**src/rtl/hamming_pkg.sv**
```systemverilog
`default_nettype none
// ============================================================================
// Module   : hamming_pkg
// Purpose  : Shared Hamming code geometry: widths and position classification.
// Revision : 1.0 - initial release
// ============================================================================
package hamming_pkg;

  function automatic int total_width(input int data_width, input int parity_bits);
    return data_width + parity_bits;
  endfunction

  // Parity bits live at positions 1, 2, 4, 8, ...
  function automatic bit is_power_of_two(input int pos);
    return (pos > 0) && ((pos & (pos - 1)) == 0);
  endfunction

  // Index of a data position within the payload: skip every parity slot at or below it.
  function automatic int data_index(input int pos);
    return pos - 1 - $clog2(pos + 1);
  endfunction

  function automatic int parity_index(input int pos);
    return $clog2(pos);
  endfunction

endpackage
`default_nettype wire

```
**src/rtl/hamming_splitter.sv**
```systemverilog
`default_nettype none
// ============================================================================
// Module   : hamming_splitter
// Purpose  : Splits a Hamming codeword into payload and parity fields.
// Revision : 1.0 - initial release
// ============================================================================
module hamming_splitter
  import hamming_pkg::*;
#(
  parameter int PARITY_BITS = 4,
  parameter int DATA_WIDTH  = (1 << PARITY_BITS) - PARITY_BITS - 1,
  localparam int TOTAL_WIDTH = total_width(DATA_WIDTH, PARITY_BITS)
) (
  input  logic [TOTAL_WIDTH-1:0] codeword,
  output logic [DATA_WIDTH-1:0]  data,
  output logic [PARITY_BITS-1:0] parity
);

  for (genvar pos = 1; pos <= TOTAL_WIDTH; pos++) begin : g_pos
    if (is_power_of_two(pos)) begin : g_parity
      assign parity[parity_index(pos)] = codeword[pos-1];
    end else begin : g_data
      assign data[data_index(pos)] = codeword[pos-1];
    end
  end

endmodule
`default_nettype wire

```
**src/rtl/hamming_corrector.sv**
```systemverilog
`default_nettype none
// ============================================================================
// Module   : hamming_corrector
// Purpose  : Two-stage single-error-correcting Hamming decoder with
//            valid/ready flow control and a saturating corrected-word counter.
// Revision : 1.0 - initial release
// ============================================================================
module hamming_corrector
  import hamming_pkg::*;
#(
  parameter int PARITY_BITS = 4,
  parameter int DATA_WIDTH  = (1 << PARITY_BITS) - PARITY_BITS - 1,
  parameter int CNT_WIDTH   = 16,
  localparam int TOTAL_WIDTH = total_width(DATA_WIDTH, PARITY_BITS)
) (
  input  logic                   clk,
  input  logic                   rst_n,
  input  logic                   in_valid,
  output logic                   in_ready,
  input  logic [TOTAL_WIDTH-1:0] in_codeword,
  output logic                   out_valid,
  input  logic                   out_ready,
  output logic [DATA_WIDTH-1:0]  out_data,
  output logic [PARITY_BITS-1:0] out_syndrome,
  output logic                   out_corrected,
  output logic                   out_parity_err,
  input  logic                   cnt_clear,
  output logic [CNT_WIDTH-1:0]   err_count
);

  logic                   w_advance;
  logic [PARITY_BITS-1:0] w_syndrome;
  logic [TOTAL_WIDTH-1:0] w_fixed;
  logic [DATA_WIDTH-1:0]  w_data;
  logic [PARITY_BITS-1:0] w_parity_unused;
  logic                   w_corr;
  logic                   w_perr;
  logic                   w_count_inc;

  logic                   r_s1_valid;
  logic [TOTAL_WIDTH-1:0] r_s1_code;
  logic [PARITY_BITS-1:0] r_s1_syn;
  logic                   r_s2_valid;
  logic [DATA_WIDTH-1:0]  r_out_data;
  logic [PARITY_BITS-1:0] r_out_syn;
  logic                   r_out_corr;
  logic                   r_out_perr;
  logic [CNT_WIDTH-1:0]   r_err_count;

  assign w_advance = !r_s2_valid || out_ready;
  assign in_ready  = w_advance;

  // Syndrome bit k covers every position whose index has bit k set.
  always_comb begin
    w_syndrome = '0;
    for (int pos = 1; pos <= TOTAL_WIDTH; pos++) begin
      for (int k = 0; k < PARITY_BITS; k++) begin
        if (pos[k]) w_syndrome[k] = w_syndrome[k] ^ in_codeword[pos-1];
      end
    end
  end

  // A syndrome beyond the codeword length (shortened codes) flips nothing.
  always_comb begin
    w_fixed = r_s1_code;
    for (int pos = 1; pos <= TOTAL_WIDTH; pos++) begin
      if (int'(r_s1_syn) == pos) w_fixed[pos-1] = ~r_s1_code[pos-1];
    end
  end

  assign w_corr = |r_s1_syn;
  assign w_perr = is_power_of_two(int'(r_s1_syn));

  hamming_splitter #(
    .PARITY_BITS (PARITY_BITS),
    .DATA_WIDTH  (DATA_WIDTH)
  ) u_splitter (
    .codeword (w_fixed),
    .data     (w_data),
    .parity   (w_parity_unused)
  );

  always_ff @(posedge clk or negedge rst_n) begin
    if (!rst_n) begin
      r_s1_valid <= 1'b0;
      r_s1_code  <= '0;
      r_s1_syn   <= '0;
      r_s2_valid <= 1'b0;
      r_out_data <= '0;
      r_out_syn  <= '0;
      r_out_corr <= 1'b0;
      r_out_perr <= 1'b0;
    end else if (w_advance) begin
      r_s1_valid <= in_valid;
      r_s1_code  <= in_codeword;
      r_s1_syn   <= w_syndrome;
      r_s2_valid <= r_s1_valid;
      r_out_data <= w_data;
      r_out_syn  <= r_s1_syn;
      r_out_corr <= w_corr;
      r_out_perr <= w_perr;
    end
  end

  assign w_count_inc = r_s2_valid && out_ready && r_out_corr;

  always_ff @(posedge clk or negedge rst_n) begin
    if (!rst_n) begin
      r_err_count <= '0;
    end else if (cnt_clear) begin
      r_err_count <= '0;
    end else if (w_count_inc && (r_err_count != '1)) begin
      r_err_count <= r_err_count + 1'b1;
    end
  end

  assign out_valid      = r_s2_valid;
  assign out_data       = r_out_data;
  assign out_syndrome   = r_out_syn;
  assign out_corrected  = r_out_corr;
  assign out_parity_err = r_out_perr;
  assign err_count      = r_err_count;

endmodule
`default_nettype wire
```
**config.mk**
```make
export PLATFORM = ihp-sg13g2
export DESIGN_NAME = hamming_corrector
export DESIGN_NICKNAME = d
export VERILOG_FILES = /design/src/rtl/hamming_pkg.sv /design/src/rtl/hamming_splitter.sv /design/src/rtl/hamming_corrector.sv
export SDC_FILE = /design/constraint.sdc
export NUM_CORES = 1
export LEC_CHECK = 0
export ABC_CLOCK_PERIOD_IN_PS = 1300
export BUFFER_PORTS_ARGS = -buffer_cell sg13g2_buf_2
export CORE_MARGIN = 20
export CORE_UTILIZATION = 24
export CTS_BUF_LIST = sg13g2_buf_8
export CTS_CLUSTER_SIZE = 4
export DETAILED_ROUTE_END_ITERATION = 7
export SLEW_MARGIN = 10
export SYNTH_ARGS = -nofsm -noshare
export SYNTH_HDL_FRONTEND = slang
export SYNTH_HIERARCHICAL = 1
export SYNTH_SLANG_ARGS = --single-unit
```
**constraint.sdc**
```tcl
create_clock -name clk -period 1.3 [get_ports clk]
set_input_delay 0.26 -clock clk [delete_from_list [all_inputs] [get_ports clk]]
set_output_delay 0.26 -clock clk [all_outputs]
set_load 0.005 [all_outputs]
```
**ihp-sg13g2_excerpts/config.mk**
```make
# Excerpt of ihp-sg13g2/config.mk
# A value set with ?= is a default, which the design's own settings replace.
export DONT_USE_CELLS += \
sg13g2_lgcp_1 \
sg13g2_sighold \
sg13g2_slgcp_1 \
sg13g2_dfrbp_2
export IO_PLACER_V ?= Metal2
export IO_PLACER_H ?= Metal3
export CORE_MARGIN ?= 17.5
export PLACE_DENSITY ?= 0.65
export MIN_ROUTING_LAYER    ?= Metal2
export MAX_ROUTING_LAYER    ?= Metal5
```
**ihp-sg13g2_excerpts/tech.lef**
```lef
# Excerpt of ihp-sg13g2/lef/sg13g2_tech.lef
LAYER Metal1
  TYPE ROUTING ;
  DIRECTION HORIZONTAL ;
  PITCH 0.42 ;
  WIDTH 0.16 ;
END Metal1
LAYER Metal2
  TYPE ROUTING ;
  DIRECTION VERTICAL ;
  PITCH 0.48 ;
  WIDTH 0.20 ;
END Metal2
LAYER Metal3
  TYPE ROUTING ;
  DIRECTION HORIZONTAL ;
  PITCH 0.42 ;
  WIDTH 0.20 ;
END Metal3
LAYER Metal4
  TYPE ROUTING ;
  DIRECTION VERTICAL ;
  PITCH 0.48 ;
  WIDTH 0.20 ;
END Metal4
LAYER Metal5
  TYPE ROUTING ;
  DIRECTION HORIZONTAL ;
  PITCH 0.42 ;
  WIDTH 0.20 ;
END Metal5
# Excerpt of ihp-sg13g2/lef/sg13g2_stdcell.lef
SITE CoreSite
  CLASS CORE ;
  SIZE 0.48 BY 3.78 ;
END CoreSite
```
**ihp-sg13g2_excerpts/setRC.tcl**
```tcl
# Excerpt of ihp-sg13g2/setRC.tcl
# Resistance in kohm and capacitance in pF, per um of wire. Final timing uses extracted values instead.
set_layer_rc -layer Metal2 -resistance 2.53519E-03 -capacitance 1.69121E-04
set_layer_rc -layer Metal3 -resistance 1.54329E-03 -capacitance 1.82832E-04
set_layer_rc -layer Metal4 -resistance 6.31424E-04 -capacitance 1.66454E-04
set_layer_rc -layer Metal5 -resistance 6.84051E-04 -capacitance 8.57431E-05
set_wire_rc -signal -resistance 2.07259E-03 -capacitance 1.73072E-04
set_wire_rc -clock -resistance 2.48603E-03 -capacitance 1.44812E-04
```
**ihp-sg13g2_excerpts/cells.lib**
```liberty
/* Excerpt of the cell library that the flow read, with its values unchanged. Cells: for some kinds
   of gate, the type with the most instances after synthesis of run 1. It also covers part of the
   worst setup path after synthesis of run 1. Some of that path's arcs have their delay table, with
   only the index points near the path's slews and loads. Of an arc's conditions, only those that
   set its delay on the path are kept. Everything else is left out. */
/* ihp-sg13g2/lib/sg13g2_stdcell_typ_1p20V_25C.lib */
library (sg13g2_stdcell_typ_1p20V_25C) {
  delay_model : table_lookup;
  capacitive_load_unit (1,pf);
  leakage_power_unit : "1pW";
  time_unit : "1ns";
  voltage_unit : "1V";
  input_threshold_pct_fall : 50;
  input_threshold_pct_rise : 50;
  nom_temperature : 25;
  nom_voltage : 1.2;
  output_threshold_pct_fall : 50;
  output_threshold_pct_rise : 50;
  slew_lower_threshold_pct_fall : 20;
  slew_lower_threshold_pct_rise : 20;
  slew_upper_threshold_pct_fall : 80;
  slew_upper_threshold_pct_rise : 80;
  operating_conditions (sg13g2_stdcell_typ_1p20V_25C) {
    process : 1;
    temperature : 25;
    voltage : 1.2;
  }
  lu_table_template (TIMING_DELAY_7x7ds1) {
    variable_1 : input_net_transition;
    variable_2 : total_output_net_capacitance;
  }
  cell (sg13g2_dfrbpq_1) {
    area : 48.9888;
    cell_leakage_power : 510.516;
    pin (Q) {
      direction : "output";
      function : "IQ";
      timing () {
        related_pin : "CLK";
        timing_sense : non_unate;
        timing_type : rising_edge;
        cell_rise (TIMING_DELAY_7x7ds1) {
          index_1 ("0.0186, 0.0966");
          index_2 ("0.001, 0.0234");
          values ( \
            "0.156312, 0.221556", \
            "0.193883, 0.259702" \
          );
        }
      }
    }
    pin (CLK) {
      direction : "input";
      capacitance : 0.00276968;
      rise_capacitance : 0.00296935;
      fall_capacitance : 0.00253673;
    }
    pin (D) {
      direction : "input";
      capacitance : 0.00141962;
      rise_capacitance : 0.00140953;
      fall_capacitance : 0.00142972;
    }
    pin (RESET_B) {
      direction : "input";
      capacitance : 0.00508666;
      rise_capacitance : 0.00509659;
      fall_capacitance : 0.00507838;
    }
    ff (IQ,IQN) {
      clear : "RESET_B'";
      clocked_on : "CLK";
      next_state : "D";
    }
  }
  cell (sg13g2_mux2_1) {
    area : 18.144;
    cell_leakage_power : 246.339;
    pin (X) {
      direction : "output";
      function : "(!S*A0)+(S*A1)";
      timing () {
        related_pin : "S";
        timing_sense : negative_unate;
        timing_type : combinational;
        when : "(A0 * !A1)";
        cell_fall (TIMING_DELAY_7x7ds1) {
          index_1 ("0.0186, 0.0966, 0.174");
          index_2 ("0.001, 0.0234");
          values ( \
            "0.138607, 0.204684", \
            "0.171992, 0.237997", \
            "0.193266, 0.259153" \
          );
        }
      }
    }
    pin (A0) {
      direction : "input";
      capacitance : 0.00278055;
      rise_capacitance : 0.00282301;
      fall_capacitance : 0.00273808;
    }
    pin (A1) {
      direction : "input";
      capacitance : 0.00288461;
      rise_capacitance : 0.0029269;
      fall_capacitance : 0.00284232;
    }
    pin (S) {
      direction : "input";
      capacitance : 0.00505031;
      rise_capacitance : 0.00509659;
      fall_capacitance : 0.00500403;
    }
  }
  cell (sg13g2_nand4_1) {
    area : 10.8864;
    pin (Y) {
      direction : "output";
      function : "!(A*B*C*D)";
      timing () {
        related_pin : "B";
        timing_sense : negative_unate;
        timing_type : combinational;
        cell_fall (TIMING_DELAY_7x7ds1) {
          index_1 ("0.0186, 0.0966, 0.174");
          index_2 ("0.001, 0.0234");
          values ( \
            "0.0712232, 0.249198", \
            "0.0971045, 0.281225", \
            "0.115536, 0.311595" \
          );
        }
      }
    }
    pin (A) {
      direction : "input";
      capacitance : 0.00287103;
      rise_capacitance : 0.00290247;
      fall_capacitance : 0.00283958;
    }
    pin (B) {
      direction : "input";
      capacitance : 0.00301034;
      rise_capacitance : 0.00310698;
      fall_capacitance : 0.00291369;
    }
    pin (C) {
      direction : "input";
      capacitance : 0.00302907;
      rise_capacitance : 0.00313842;
      fall_capacitance : 0.00291972;
    }
    pin (D) {
      direction : "input";
      capacitance : 0.00299934;
      rise_capacitance : 0.00312127;
      fall_capacitance : 0.00287742;
    }
  }
  cell (sg13g2_nor4_2) {
    area : 21.7728;
    pin (Y) {
      direction : "output";
      function : "!(A+B+C+D)";
      timing () {
        related_pin : "B";
        timing_sense : negative_unate;
        timing_type : combinational;
        cell_rise (TIMING_DELAY_7x7ds1) {
          index_1 ("0.0186, 0.0966");
          index_2 ("0.001, 0.0468");
          values ( \
            "0.106402, 0.381209", \
            "0.131772, 0.407908" \
          );
        }
      }
    }
    pin (A) {
      direction : "input";
      capacitance : 0.00575888;
      rise_capacitance : 0.00569235;
      fall_capacitance : 0.0058254;
    }
    pin (B) {
      direction : "input";
      capacitance : 0.00571716;
      rise_capacitance : 0.00569981;
      fall_capacitance : 0.0057345;
    }
    pin (C) {
      direction : "input";
      capacitance : 0.00567206;
      rise_capacitance : 0.00570015;
      fall_capacitance : 0.00564397;
    }
    pin (D) {
      direction : "input";
      capacitance : 0.00553397;
      rise_capacitance : 0.00571868;
      fall_capacitance : 0.00534926;
    }
  }
  cell (sg13g2_or3_1) {
    area : 12.7008;
    pin (X) {
      direction : "output";
      function : "(A+B+C)";
      timing () {
        related_pin : "B";
        timing_sense : positive_unate;
        timing_type : combinational;
        cell_fall (TIMING_DELAY_7x7ds1) {
          index_1 ("0.174, 0.3294");
          index_2 ("0.001, 0.0234");
          values ( \
            "0.177169, 0.254006", \
            "0.209146, 0.28931" \
          );
        }
      }
    }
    pin (A) {
      direction : "input";
      capacitance : 0.00259423;
      rise_capacitance : 0.00260481;
      fall_capacitance : 0.00258366;
    }
    pin (B) {
      direction : "input";
      capacitance : 0.00252763;
      rise_capacitance : 0.00256438;
      fall_capacitance : 0.00249088;
    }
    pin (C) {
      direction : "input";
      capacitance : 0.00240308;
      rise_capacitance : 0.00249939;
      fall_capacitance : 0.00230678;
    }
  }
  cell (sg13g2_xnor2_1) {
    area : 14.5152;
    cell_leakage_power : 194.767;
    pin (Y) {
      direction : "output";
      function : "!(A^B)";
    }
    pin (A) {
      direction : "input";
      capacitance : 0.00562179;
      rise_capacitance : 0.00565498;
      fall_capacitance : 0.0055886;
    }
    pin (B) {
      direction : "input";
      capacitance : 0.00508831;
      rise_capacitance : 0.00510961;
      fall_capacitance : 0.00506701;
    }
  }
}
```
Cells and area after synthesis of run 1, for the excerpt's cell types
{ "synth_cell_usage": {"columns": ["cell_type", "count", "total_area_um2"], "rows": [
  ["dfrbpq_1", 54, 2645.4],
  ["xnor2_1", 37, 537.1],
  ["mux2_1", 35, 635.0],
  ["nand4_1", 6, 65.3],
  ["or3_1", 3, 38.1],
  ["nor4_2", 1, 21.8],
  ["other types (19)", 130, 1108.5],
  ["all cells", 266, 5051.2]
]} }

Worst setup path after synthesis of run 1, arc by arc
Ideal clock, no wire load.
{ "synth_path_start": {"kind": "register to register", "launch_clk_at_ns": 0.0000} }
{ "synth_arcs": {"columns": ["cell_type", "pins", "edges", "in_slew_ns", "fanout", "load_pF", "arc_delay_ns", "out_arrival_ns"], "rows": [
  ["dfrbpq_1", "CLK->Q", "rise->rise", 0.0000, 7, 0.0224, 0.2095, 0.2095],
  ["nand4_1", "B->Y", "rise->fall", 0.0992, 4, 0.0141, 0.2056, 0.4152],
  ["or3_1", "B->X", "fall->fall", 0.1938, 5, 0.0179, 0.2397, 0.6548],
  ["nor4_2", "B->Y", "fall->rise", 0.0808, 1, 0.0051, 0.1513, 0.8061],
  ["mux2_1", "S->X", "rise->fall", 0.1089, 1, 0.0014, 0.1766, 0.9827]
]} }
{ "synth_capture": {"arrival_time_ns": 0.9827, "required_ns": 1.1782, "setup_slack_ns": 0.1955} }

==> Implementation_results.wiki, run 1 <==
{| class="wikitable"
! Metric !! Value
|-
| Result of the run || finished, final reports clean
|-
| Delay of the slowest cell on the worst path || ~0.26 ns
|-
| Final #Nets || approximately 340
|-
| Die width || 179 um
|-
| Final wirelength || between 8000 and 9000 um
|-
| Port buffer count || 54
|-
| Final worst-path cycle share || 88.3%
|-
| Largest net degree at the start of global routing || 9
|-
| Area of the core || 18,900 um2
|-
| Cell with the largest stage delay on the worst path || nor4_1
|-
| Final number of max-transition violations || 0
|-
| Nature of the critical path startpoint || flop
|-
| Required arrival time at the worst endpoint || 1.36 ns
|-
| Starting DRC count in detailed routing || 42
|-
| Synthesis-to-finish area growth || 17.0%
|-
| Top-level port count || between 50 and 60
|-
| Max-fanout violation count || 0
|-
| Final hold violations || 0
|-
| Initial Utilization || 24.6%
|-
| # DRC || 0
|-
| Setup CP Type || reg -> reg
|-
| Slew at the pin closest to its max-slew limit || 0.273 ns
|-
| Final setup violation count || 0
|-
| PD cells || about 780 nW/um2
|-
| Worst ir drop on vdd || about 0.0061 V
|-
| Antenna diode count || 0
|-
| Per-cell routed wire length || between 20 and 30 um
|-
| Insertion delay to the later sink of the worst-skew pair || between 0.15 and 0.2 ns
|-
| Final RePlAce weighted congestion || 0.510
|-
| Net count after synthesis || 266
|-
| Start point of the worst min-delay path || cnt_clear
|-
| Proportion of layout cells with a drive suffix above 1 || about 23%
|-
| Detailed placer's ending HPWL || ~7000 um
|-
| Type of the most critical hold path || in -> reg
|-
| Number of buffers inserted for hold repair after clock tree synthesis || 0
|-
| Start point of the critical path || err_count[1]
|-
| Global-route wire length before repair || roughly 13,000 um
|-
| TAP cells || 0
|-
| Gate count after technology mapping || about 250
|-
| Max-cap violations || 0
|-
| Clock slew seen by the registers of the worst setup and hold paths || approximately 0.03 ns
|-
| Number of H-tree levels || 3
|-
| Clock Skew || slightly below 0.005 ns
|-
| RSZ-0062 raised after global routing || no
|-
| Clock sinks || 50
|-
| DRT Pass-1 Iters || 4
|-
| Initial antenna violation count || 0
|-
| Post-CTS Setup Inserts || 0
|-
| Leakage power total || 0.869 uW
|-
| Detail Route Antenna Nets || 0
|-
| Total of warnings raised by yosys || 4
|-
| Startpoint of the worst register-to-register path || err_count[1]
|-
| Time the worst path needs with I/O delays and setup || between 1 and 1.5 ns
|-
| Maximum clock frequency || 872 MHz
|-
| Mean number of vias per cell || between 5 and 6
|-
| Row Count || 36
|-
| Post-route total power || 4280 uW
|-
| Post-CTS resize count || 0
|-
| Total via count in the routed design || 1,867
|-
| Total congestion overflow after global routing || 0
|-
| Y dimension of the die || 179 um
|-
| Overall die area || approximately 32,000 um2
|-
| Overall fraction of global-route tracks in use || under 10%
|-
| Master cell of the clock root buffer || buf_8
|-
| Headroom to the max-slew limit || between 80% and 90%
|-
| Clock tree from TritonCTS || done
|-
| Inserted Clock Buffers || 9
|-
| Critical Path Sink Type || flop
|-
| Largest fanout on the critical path || 7
|-
| Max clock buf depth || 2
|-
| Number of global-route vias before repair || between 2,000 and 2,500
|-
| Avg Synthesized Cell Area || 19.0 um2
|-
| Cell Chain, Critical Path || nand4_1 -> buf_1 -> nor4_1 -> and4_1 -> nor3_1
|-
| Syn Std Cell Area || about 4700 um2
|-
| Worst endpoint data arrival time || approximately 1.2 ns
|-
| Final setup TNS || 0 ns
|}
[final cells by class]
class / instances / area, um2
fillers: 1271 / 13500
flip-flops and latches: 50 / 2450
multi-input cells: 166 / 2010
repair buffers: 80 / 704
clock buffers: 9 / 212
inverters: 9 / 49.0
clock inverters: 6 / 32.7
[cell usage in the layout (no fill, tap or decap), drive strengths merged]
cell,instances
a21oi,12
a221oi,1
a22oi,2
and2,1
and3,1
and4,4
buf,89
dfrbpq,50
inv,15
mux2,31
nand2,9
nand2b,1
nand3,14
nand4,6
nor2,16
nor2b,12
nor3,13
nor4,3
o21ai,3
or3,3
xnor2,33
xor2,1
[critical path: cells and delay by family, from the launching register on]
kind / cells / cell delay (ns)
and+or+nand+nor: 4 / 0.67
DFF: 1 / 0.24
buffers and inverters: 1 / 0.13
[metrics by stage]
step	cells	cell area [um2]	hold slack, ns	setup WS, ns	util (%)
floorplan	246	4670	0.263	0.195	-
global placement	305	5220	0.281	0.180	27.5
detailed placement	305	5220	0.277	0.0928	27.5
CTS	320	5460	0.260	0.153	28.8
global route	320	5460	0.254	0.0623	28.8
finish	320	5460	0.269	0.153	28.8
[power by group]
part / internal [uW] / switching, uW / total, uW
registers: 2460 / 134 / 2600
clock network: 523 / 375 / 898
logic: 428 / 356 / 784
[layer usage]
layer / vias to the layer above / GRT usage [%] / routed length, um
Metal1: 1020 / - / -
Metal4: 0 / 0 / 86
Metal3: 26 / 6.56 / 4090
Metal5: - / 0 / 0
Metal2: 821 / 8.95 / 4540
[state kept, by name, summed over array words and instances (netlist names)]
| register | count |
|---|---|
| out_valid | 1 |
| r_s1_code | 11 |
| out_syndrome | 4 |
| out_corrected | 1 |
| out_data | 11 |
| r_s1_syn | 4 |
| err_count | 16 |
| out_parity_err | 1 |
| r_s1_valid | 1 |
[final timing paths]
kind | end | slack [ns] | cells past startpoint
max in group asynchronous | out_data[6] | 0.61 | 3
min in group asynchronous | err_count[8] | 0.32 | 1
worst max-delay path | err_count[12] | 0.15 | 5
worst min-delay path | err_count[6] | 0.27 | 2
worst max register to register | err_count[12] | 0.15 | 5
worst min register to register | out_valid | 0.29 | 1
No activity file was read; power rests on OpenSTA's default activity.
==> run 2, diff against run 1 <==
--- a/config.mk
+++ b/config.mk
@@ -5,6 +5,7 @@
 export SDC_FILE = /design/constraint.sdc
 export NUM_CORES = 1
 export LEC_CHECK = 0
+export ABC_AREA = 1
 export ABC_CLOCK_PERIOD_IN_PS = 1300
 export BUFFER_PORTS_ARGS = -buffer_cell sg13g2_buf_2
 export CORE_MARGIN = 20
==> run 2 against run 1 <==
Net effect: the flow now finishes with violations (setup timing); maximum frequency fell by 22%; total power fell by 0.17%; sequential power barely moved; worst hold slack improved by 0.0055 ns; global-route usage rose by 0.18 points; setup slack got worse by 0.32 ns; critical path depth rose by 7; critical path type unchanged.
==> Implementation_results.wiki, run 2 <==
{| class="wikitable"
! Metric !! Value
|-
| Slew at the pin closest to its max-slew limit || 0.218 ns (-0.0551 ns)
|-
| Number of H-tree levels || 3 (unchanged)
|-
| Max-cap violations || 0 (unchanged)
|-
| Antenna diode count || 0 (unchanged)
|-
| Number of placed instances, taps included || 376 (+23%)
|-
| Area of the core || 19,300 um2 (+1.7%)
|-
| Final number of max-transition violations || 0 (unchanged)
|-
| Buffers and inverters on the worst path || 1 (unchanged)
|-
| Final hold violations || 0 (unchanged)
|-
| Count of non-filler cells in the finished layout || 396 (+24%)
|-
| Overall fraction of global-route tracks in use || 3.99% (+0.18 points)
|-
| Final wirelength || 9470 um (+8.8%)
|-
| Final core area utilization || 30.2% (+1.4 points)
|-
| Least setup slack across all paths after layout || -0.168 ns (-0.321 ns)
|-
| TAP cells || 0 (unchanged)
|-
| Detailed placer's ending HPWL || 7760 um (+8.9%)
|-
| Post-route worst hold slack || 0.274 ns (+0.00553 ns)
|-
| Proportion of layout cells with a drive suffix above 1 || 21.0% (-1.5 points)
|-
| Clock Skew || 0.00276 ns (-0.00216 ns)
|-
| Part of the power in the clock network || 21.6% (+0.6 points)
|-
| Initial antenna violation count || 0 (unchanged)
|-
| Avg Synthesized Cell Area || 16.2 um2 (-15%)
|-
| Total of warnings raised by yosys || 4 (unchanged)
|-
| Wire length on Metal2 || 5120 um (+13%)
|-
| Max clock buf depth || 2 (unchanged)
|-
| Type of the most critical hold path || in -> reg
|-
| Total via count in the routed design || 2,164 (+16%)
|-
| Detail Route Antenna Nets || 0 (unchanged)
|-
| Result of the run || complete, but fails checks
|-
| Per-cell routed wire length || 23.9 um (-12%)
|-
| Switching power || 905 uW (+4.7%)
|-
| Final setup violation count || 16 (+16)
|-
| Top-level port count || 55 (unchanged)
|-
| Switching portion of total power || 21.2% (+0.98 points)
|-
| Final #Nets || 411 (+22%)
|-
| DRT Pass-1 Iters || 5 (+1)
|-
| Clock tree from TritonCTS || done
|-
| Headroom to the max-slew limit || 91.3% (+2.2 points)
|-
| Inserted Clock Buffers || 9 (unchanged)
|-
| Global-route wire length before repair || 14,800 um (+11%)
|-
| PD cells || 734 nW/um2 (-6.4%)
|-
| Power share of the combinational group || 18.0% (-0.3 points)
|-
| Pint || 3370 uW (-1.4%)
|-
| Critical Path Sink Type || flop
|-
| Nature of the critical path startpoint || flop
|-
| Delay of the slowest cell on the worst path || 0.19 ns (-0.07 ns)
|-
| Most frequent cells in the layout || buf_2, nand2_1, dfrbpq_1
|-
| Final RePlAce weighted congestion || 0.518 (+1.5%)
|-
| Row Count || 36 (unchanged)
|-
| Number of global-route vias before repair || 2,285 (+12%)
|-
| Clock sinks || 50 (unchanged)
|-
| Max FFs per register || 16 (unchanged)
|-
| Net count after synthesis || 320 (+20%)
|-
| Overall die area || 33,200 um2 (+3.1%)
|-
| Wire length on Metal4 || 68 um (-21%)
|-
| Synthesis-to-finish area growth || 20.0%
|-
| Cell Chain, Critical Path || nand2_2 -> nor3_2 -> nand4_1 -> nor3_2 -> nand4_1 -> nor3_2 -> nand3_1 -> nand2_2 -> nand2_2 -> buf_4 -> nand2_1 -> nand2_1
|-
| Worst ir drop on vdd || 0.0178 V (+190%)
|-
| Mean number of vias per cell || 5.46 (-6.3%)
|-
| Cell with the largest stage delay on the worst path || dfrbpq_2
|-
| Die width || 182 um (+1.5%)
|-
| Setup CP Type || reg -> reg
|-
| Maximum clock frequency || 681 MHz (-22%)
|-
| Final worst-path cycle share || 113% (+25 points)
|-
| Total congestion overflow after global routing || 0 (unchanged)
|-
| Insertion delay to the later sink of the worst-skew pair || 0.18 ns (about the same)
|-
| Most common cell after layout, fill and taps aside || buf_2
|-
| Initial Utilization || 25.2% (+0.54 points)
|-
| Cell type group with the largest total delay on the critical path || simple AND/OR/NAND/NOR gates
|-
| Required arrival time at the worst endpoint || 1.36 ns (about the same)
|-
| Y dimension of the die || 182 um (+1.5%)
|-
| Master cell of the clock root buffer || buf_8
|-
| Port buffer count || 54 (unchanged)
|-
| # DRC || 0 (unchanged)
|-
| Gate count after technology mapping || 300 (+22%)
|-
| RSZ-0062 raised after global routing || yes
|-
| Final-layout fill cell count || 1,288 (+1.3%)
|-
| Leakage power total || 0.869 uW (about the same)
|-
| Final setup TNS || -2.35 ns (-2.35 ns)
|-
| Clock slew seen by the registers of the worst setup and hold paths || 0.03 ns (about the same)
|-
| Worst endpoint data arrival time || 1.53 ns (+0.32 ns)
|-
| Routed length on Metal3 || 4290 um (+5.0%)
|-
| Largest fanout on the critical path || 7 (unchanged)
|-
| Max-fanout violation count || 0 (unchanged)
|-
| Starting DRC count in detailed routing || 54 (+29%)
|-
| Time the worst path needs with I/O delays and setup || 1.47 ns (+0.321 ns)
|-
| Violated checks || setup timing
|-
| Largest net degree at the start of global routing || 9 (unchanged)
|-
| Proportion of power drawn by flip-flops and latches || 60.4% (-0.3 points)
|-
| Syn Std Cell Area || 4850 um2 (+4.0%)
|-
| Post-route total power || 4270 uW (-0.17%)
|}
==> run 2: cell count changes in the layout (fill, tap and decap cells not counted), moves of 7 or more <==
cell,before,now
buf_1,20,38
nor2_1,16,29
mux2_1,31,19
inv_1,15,34
nor2b_1,12,0
nand2_1,9,57
o21ai_1,3,10
==> run 2: timing repair <==
action	in CTS	in global routing
setup endpoints to repair	16	16
hold buffers	0	0
setup buffers	3	1
gates resized for setup	1	0
cloned	0	0
==> run 2: final cells by class <==
| cell class | count | area (um2) | share of cell area, % |
|---|---|---|---|
| multi-input combinational | 201 | 2100 | 36.1 |
| clock inverter | 7 | 38.1 | 0.654 |
| sequential | 50 | 2450 | 42.2 |
| timing repair buffer | 101 | 864 | 14.8 |
| clock buffer | 9 | 212 | 3.65 |
| inverter | 28 | 154 | 2.65 |
==> run 2: power groups by stage <==
stage	combinational (uW)	clock (uW)	sequential [uW]
floorplan	466	0	2580
global placement	780	0	2600
detailed placement	792	0	2600
CTS	796	948	2590
global route	868	997	2610
finish	770	924	2580
==> run 2: stage by stage <==
stage / area, um2 / setup slack, ns
final: 5820 / -0.168
after global routing: 5820 / -0.336
after global placement: 5530 / -0.0452
after CTS: 5820 / -0.157
after floorplan: 4870 / -0.276
after detailed placement: 5530 / -0.146
==> run 2: worst paths after layout <==
kind	startpoint	end	slack, ns	depth (start not counted)
worst max-delay path	err_count[1]	err_count[12]	-0.17	12
worst min-delay path	in_valid	r_s1_valid	0.27	3
worst max register to register	err_count[1]	err_count[12]	-0.17	12
worst min register to register	out_syndrome[1]	out_syndrome[1]	0.29	2
max in group asynchronous	rst_n	r_s1_code[9]	0.63	3
min in group asynchronous	rst_n	r_s1_code[11]	0.33	1
==> run 2: per-layer routing <==
layer	up-vias	share of wire, %	track usage [%]
Metal2	960	54	9.86
Metal5	-	0	0
Metal3	21	45	6.49
Metal4	0	0.72	0
Metal1	1183	-	-
==> run 2: worst reg2reg max path, stage by stage, from the launching register on <==
cell	delay, ns
dfrbpq_2	0.19
nand2_2	0.06
nor3_2	0.09
nand4_1	0.16
nor3_2	0.11
nand4_1	0.16
nor3_2	0.12
nand3_1	0.13
nand2_2	0.09
nand2_2	0.06
buf_4	0.10
nand2_1	0.04
nand2_1	0.05
==> run 3, diff against run 2 <==
--- a/config.mk
+++ b/config.mk
@@ -8,7 +8,7 @@
 export ABC_AREA = 1
 export ABC_CLOCK_PERIOD_IN_PS = 1300
 export BUFFER_PORTS_ARGS = -buffer_cell sg13g2_buf_2
-export CORE_MARGIN = 20
+export CORE_MARGIN = 17
 export CORE_UTILIZATION = 24
 export CTS_BUF_LIST = sg13g2_buf_8
 export CTS_CLUSTER_SIZE = 4
==> run 3 against run 2 <==
Net effect: the run still ends with setup timing unresolved; global-route usage increased by 0.17 points; clock skew grew 0.0016 ns; combinational power increased by 2.9%; maximum frequency is 2.3% higher; cell area up 0.93%; critical path depth unchanged; clock-buffer cell count unchanged; via count is 1.5% lower; wire length fell by 2.4%; total power about the same; clock power shrank 2%.
==> Implementation_results.wiki, run 3 (synthesis results as in run 2) <==
{| class="wikitable"
! Metric !! Value
|-
| Result of the run || complete, but fails checks
|-
| Violated checks || setup timing
|-
| Worst ir drop on vdd || 0.00462 V (-74%)
|-
| Part of the power in the clock network || 21.3% (-0.3 points)
|-
| Least setup slack across all paths after layout || -0.135 ns (+0.0336 ns)
|-
| Detailed placer's ending HPWL || 7440 um (-4.1%)
|-
| Slew at the pin closest to its max-slew limit || 0.222 ns (+0.00402 ns)
|-
| Y dimension of the die || 176 um (-3.3%)
|-
| # DRC || 0 (unchanged)
|-
| Global-route wire length before repair || 14,500 um (-2.2%)
|-
| Total congestion overflow after global routing || 0 (unchanged)
|-
| Switching portion of total power || 20.9% (-0.31 points)
|-
| Critical Path Sink Type || flop
|-
| Port buffer count || 54 (unchanged)
|-
| Max-cap violations || 0 (unchanged)
|-
| Initial antenna violation count || 0 (unchanged)
|-
| Detail Route Antenna Nets || 0 (unchanged)
|-
| Insertion delay to the later sink of the worst-skew pair || 0.18 ns (about the same)
|-
| Area of the core || 19,800 um2 (+2.8%)
|-
| Maximum clock frequency || 697 MHz (+2.3%)
|-
| Final wirelength || 9250 um (-2.4%)
|-
| Power share of the combinational group || 18.5% (+0.5 points)
|-
| Row Count || 37 (+2.8%)
|-
| Top-level port count || 55 (unchanged)
|-
| Antenna diode count || 0 (unchanged)
|-
| Final core area utilization || 29.7% (-0.54 points)
|-
| Final worst-path cycle share || 110% (-2.6 points)
|-
| Final #Nets || 411 (unchanged)
|-
| Final setup violation count || 16 (unchanged)
|-
| Number of H-tree levels || 3 (unchanged)
|-
| Most common cell after layout, fill and taps aside || buf_2
|-
| Most frequent cells in the layout || buf_2, nand2_1, dfrbpq_1
|-
| Leakage power total || 0.897 uW (+3.2%)
|-
| Worst endpoint data arrival time || 1.49 ns (-0.04 ns)
|-
| Setup CP Type || reg -> reg
|-
| Proportion of power drawn by flip-flops and latches || 60.2% (-0.2 points)
|-
| TAP cells || 0 (unchanged)
|-
| Headroom to the max-slew limit || 91.1% (-0.16 points)
|-
| Largest fanout on the critical path || 7 (unchanged)
|-
| Overall fraction of global-route tracks in use || 4.16% (+0.17 points)
|-
| Clock sinks || 50 (unchanged)
|-
| Final hold violations || 0 (unchanged)
|-
| Max-fanout violation count || 0 (unchanged)
|-
| Die width || 176 um (-3.3%)
|-
| Worst slack at placement || -0.142 ns (+0.00381 ns)
|-
| Pint || 3380 uW (+0.48%)
|-
| Initial Utilization || 24.5% (-0.68 points)
|-
| Total via count in the routed design || 2,132 (-1.5%)
|-
| Time the worst path needs with I/O delays and setup || 1.43 ns (-0.0336 ns)
|-
| Number of global-route vias before repair || 2,241 (-1.9%)
|-
| Final setup TNS || -1.83 ns (+0.519 ns)
|-
| Synthesis-to-finish area growth || 21.1%
|-
| PD cells || 728 nW/um2 (-0.84%)
|-
| Nature of the critical path startpoint || flop
|-
| Master cell of the clock root buffer || buf_8
|-
| DRT Pass-1 Iters || 4 (-1)
|-
| Final-layout fill cell count || 1,352 (+5.0%)
|-
| Required arrival time at the worst endpoint || 1.36 ns (about the same)
|-
| Max clock buf depth || 2 (unchanged)
|-
| Starting DRC count in detailed routing || 104 (+93%)
|-
| Mean number of vias per cell || 5.40 (-1.2%)
|-
| Largest net degree at the start of global routing || 9 (unchanged)
|-
| Final number of max-transition violations || 0 (unchanged)
|-
| Proportion of layout cells with a drive suffix above 1 || 21.8% (+0.81 points)
|-
| Final RePlAce weighted congestion || 0.505 (-2.5%)
|-
| Design area || 5880 um2 (+0.93%)
|-
| RSZ-0062 raised after global routing || yes
|-
| Post-route worst hold slack || 0.268 ns (-0.00630 ns)
|-
| Clock Skew || 0.00436 ns (+0.00160 ns)
|-
| Clock tree from TritonCTS || done
|-
| Type of the most critical hold path || in -> reg
|-
| Overall die area || 31,000 um2 (-6.5%)
|-
| Post-Place Cell Area || 5550 um2 (+0.33%)
|-
| Clock slew seen by the registers of the worst setup and hold paths || 0.03 ns (about the same)
|-
| Number of buffers inserted for hold repair after clock tree synthesis || 0 (unchanged)
|-
| Max FFs per register || 16 (unchanged)
|-
| Switching power || 893 uW (-1.4%)
|-
| Inserted Clock Buffers || 9 (unchanged)
|-
| Per-cell routed wire length || 23.4 um (-2.1%)
|}
[run 3: worst max-delay path, cell delays in order (launching register included)]
cell and delay (ns):
dfrbpq_2 0.19, nand2_2 0.06, nor3_2 0.08, nand4_1 0.15, nor3_2 0.10, nand4_1 0.15
nor3_2 0.11, nand3_1 0.12, nand2_2 0.09, nand2_2 0.07, buf_4 0.10, nand2_1 0.04
nand2_1 0.05
[run 3: what timing repair did]
item | 4_1_cts | 5_1_grt
resized for setup | 1 | 2
pin swaps | 2 | 1
setup buffers | 8 | 2
setup endpoints to repair | 16 | 16
[run 3: power by group through the flow]
stage          clock network (uW)  registers, uW  logic [uW]
3_5_place_dp                    0           2600         813
6_report                      910           2570         792
5_1_grt                       998           2600         889
4_1_cts                       935           2580         815
2_1_floorplan                   0           2580         466
3_3_place_gp                    0           2590         803
[run 3: path summary, 6_finish.rpt]
path / slack [ns] / startpoint / depth (start not counted) / endpoint
worst max-delay path: -0.13 / err_count[1] / 12 / err_count[9]
worst min-delay path: 0.27 / in_valid / 3 / r_s1_valid
worst max register to register: -0.13 / err_count[1] / 12 / err_count[9]
worst min register to register: 0.29 / out_syndrome[0] / 2 / out_syndrome[0]
max in group asynchronous: 0.57 / rst_n / 3 / r_s1_syn[2]
min in group asynchronous: 0.35 / rst_n / 1 / out_valid
[run 3: cell type report]
| class | count | area [um2] | share of cell area (%) |
|---|---|---|---|
| inverter | 28 | 154 | 2.62 |
| sequential | 50 | 2460 | 41.8 |
| multi-input combinational | 201 | 2100 | 35.8 |
| clock inverter | 6 | 32.7 | 0.556 |
| timing repair buffer | 101 | 918 | 15.6 |
| clock buffer | 9 | 212 | 3.61 |
[run 3: per-stage QoR]
stage	cells	power, uW
floorplan	300	3040
global placement	371	3390
detailed placement	371	3410
CTS	393	4330
global route	395	4490
finish	395	4280
[run 3: per-layer routing]
layer / up-vias / track usage [%] / part of all wire [%] / wire length [um]
Metal5: - / 0 / 0 / 0
Metal3: 37 / 7.04 / 46 / 4210
Metal2: 917 / 9.93 / 53 / 4860
Metal4: 0 / 0 / 2.0 / 182
Metal1: 1178 / - / - / -
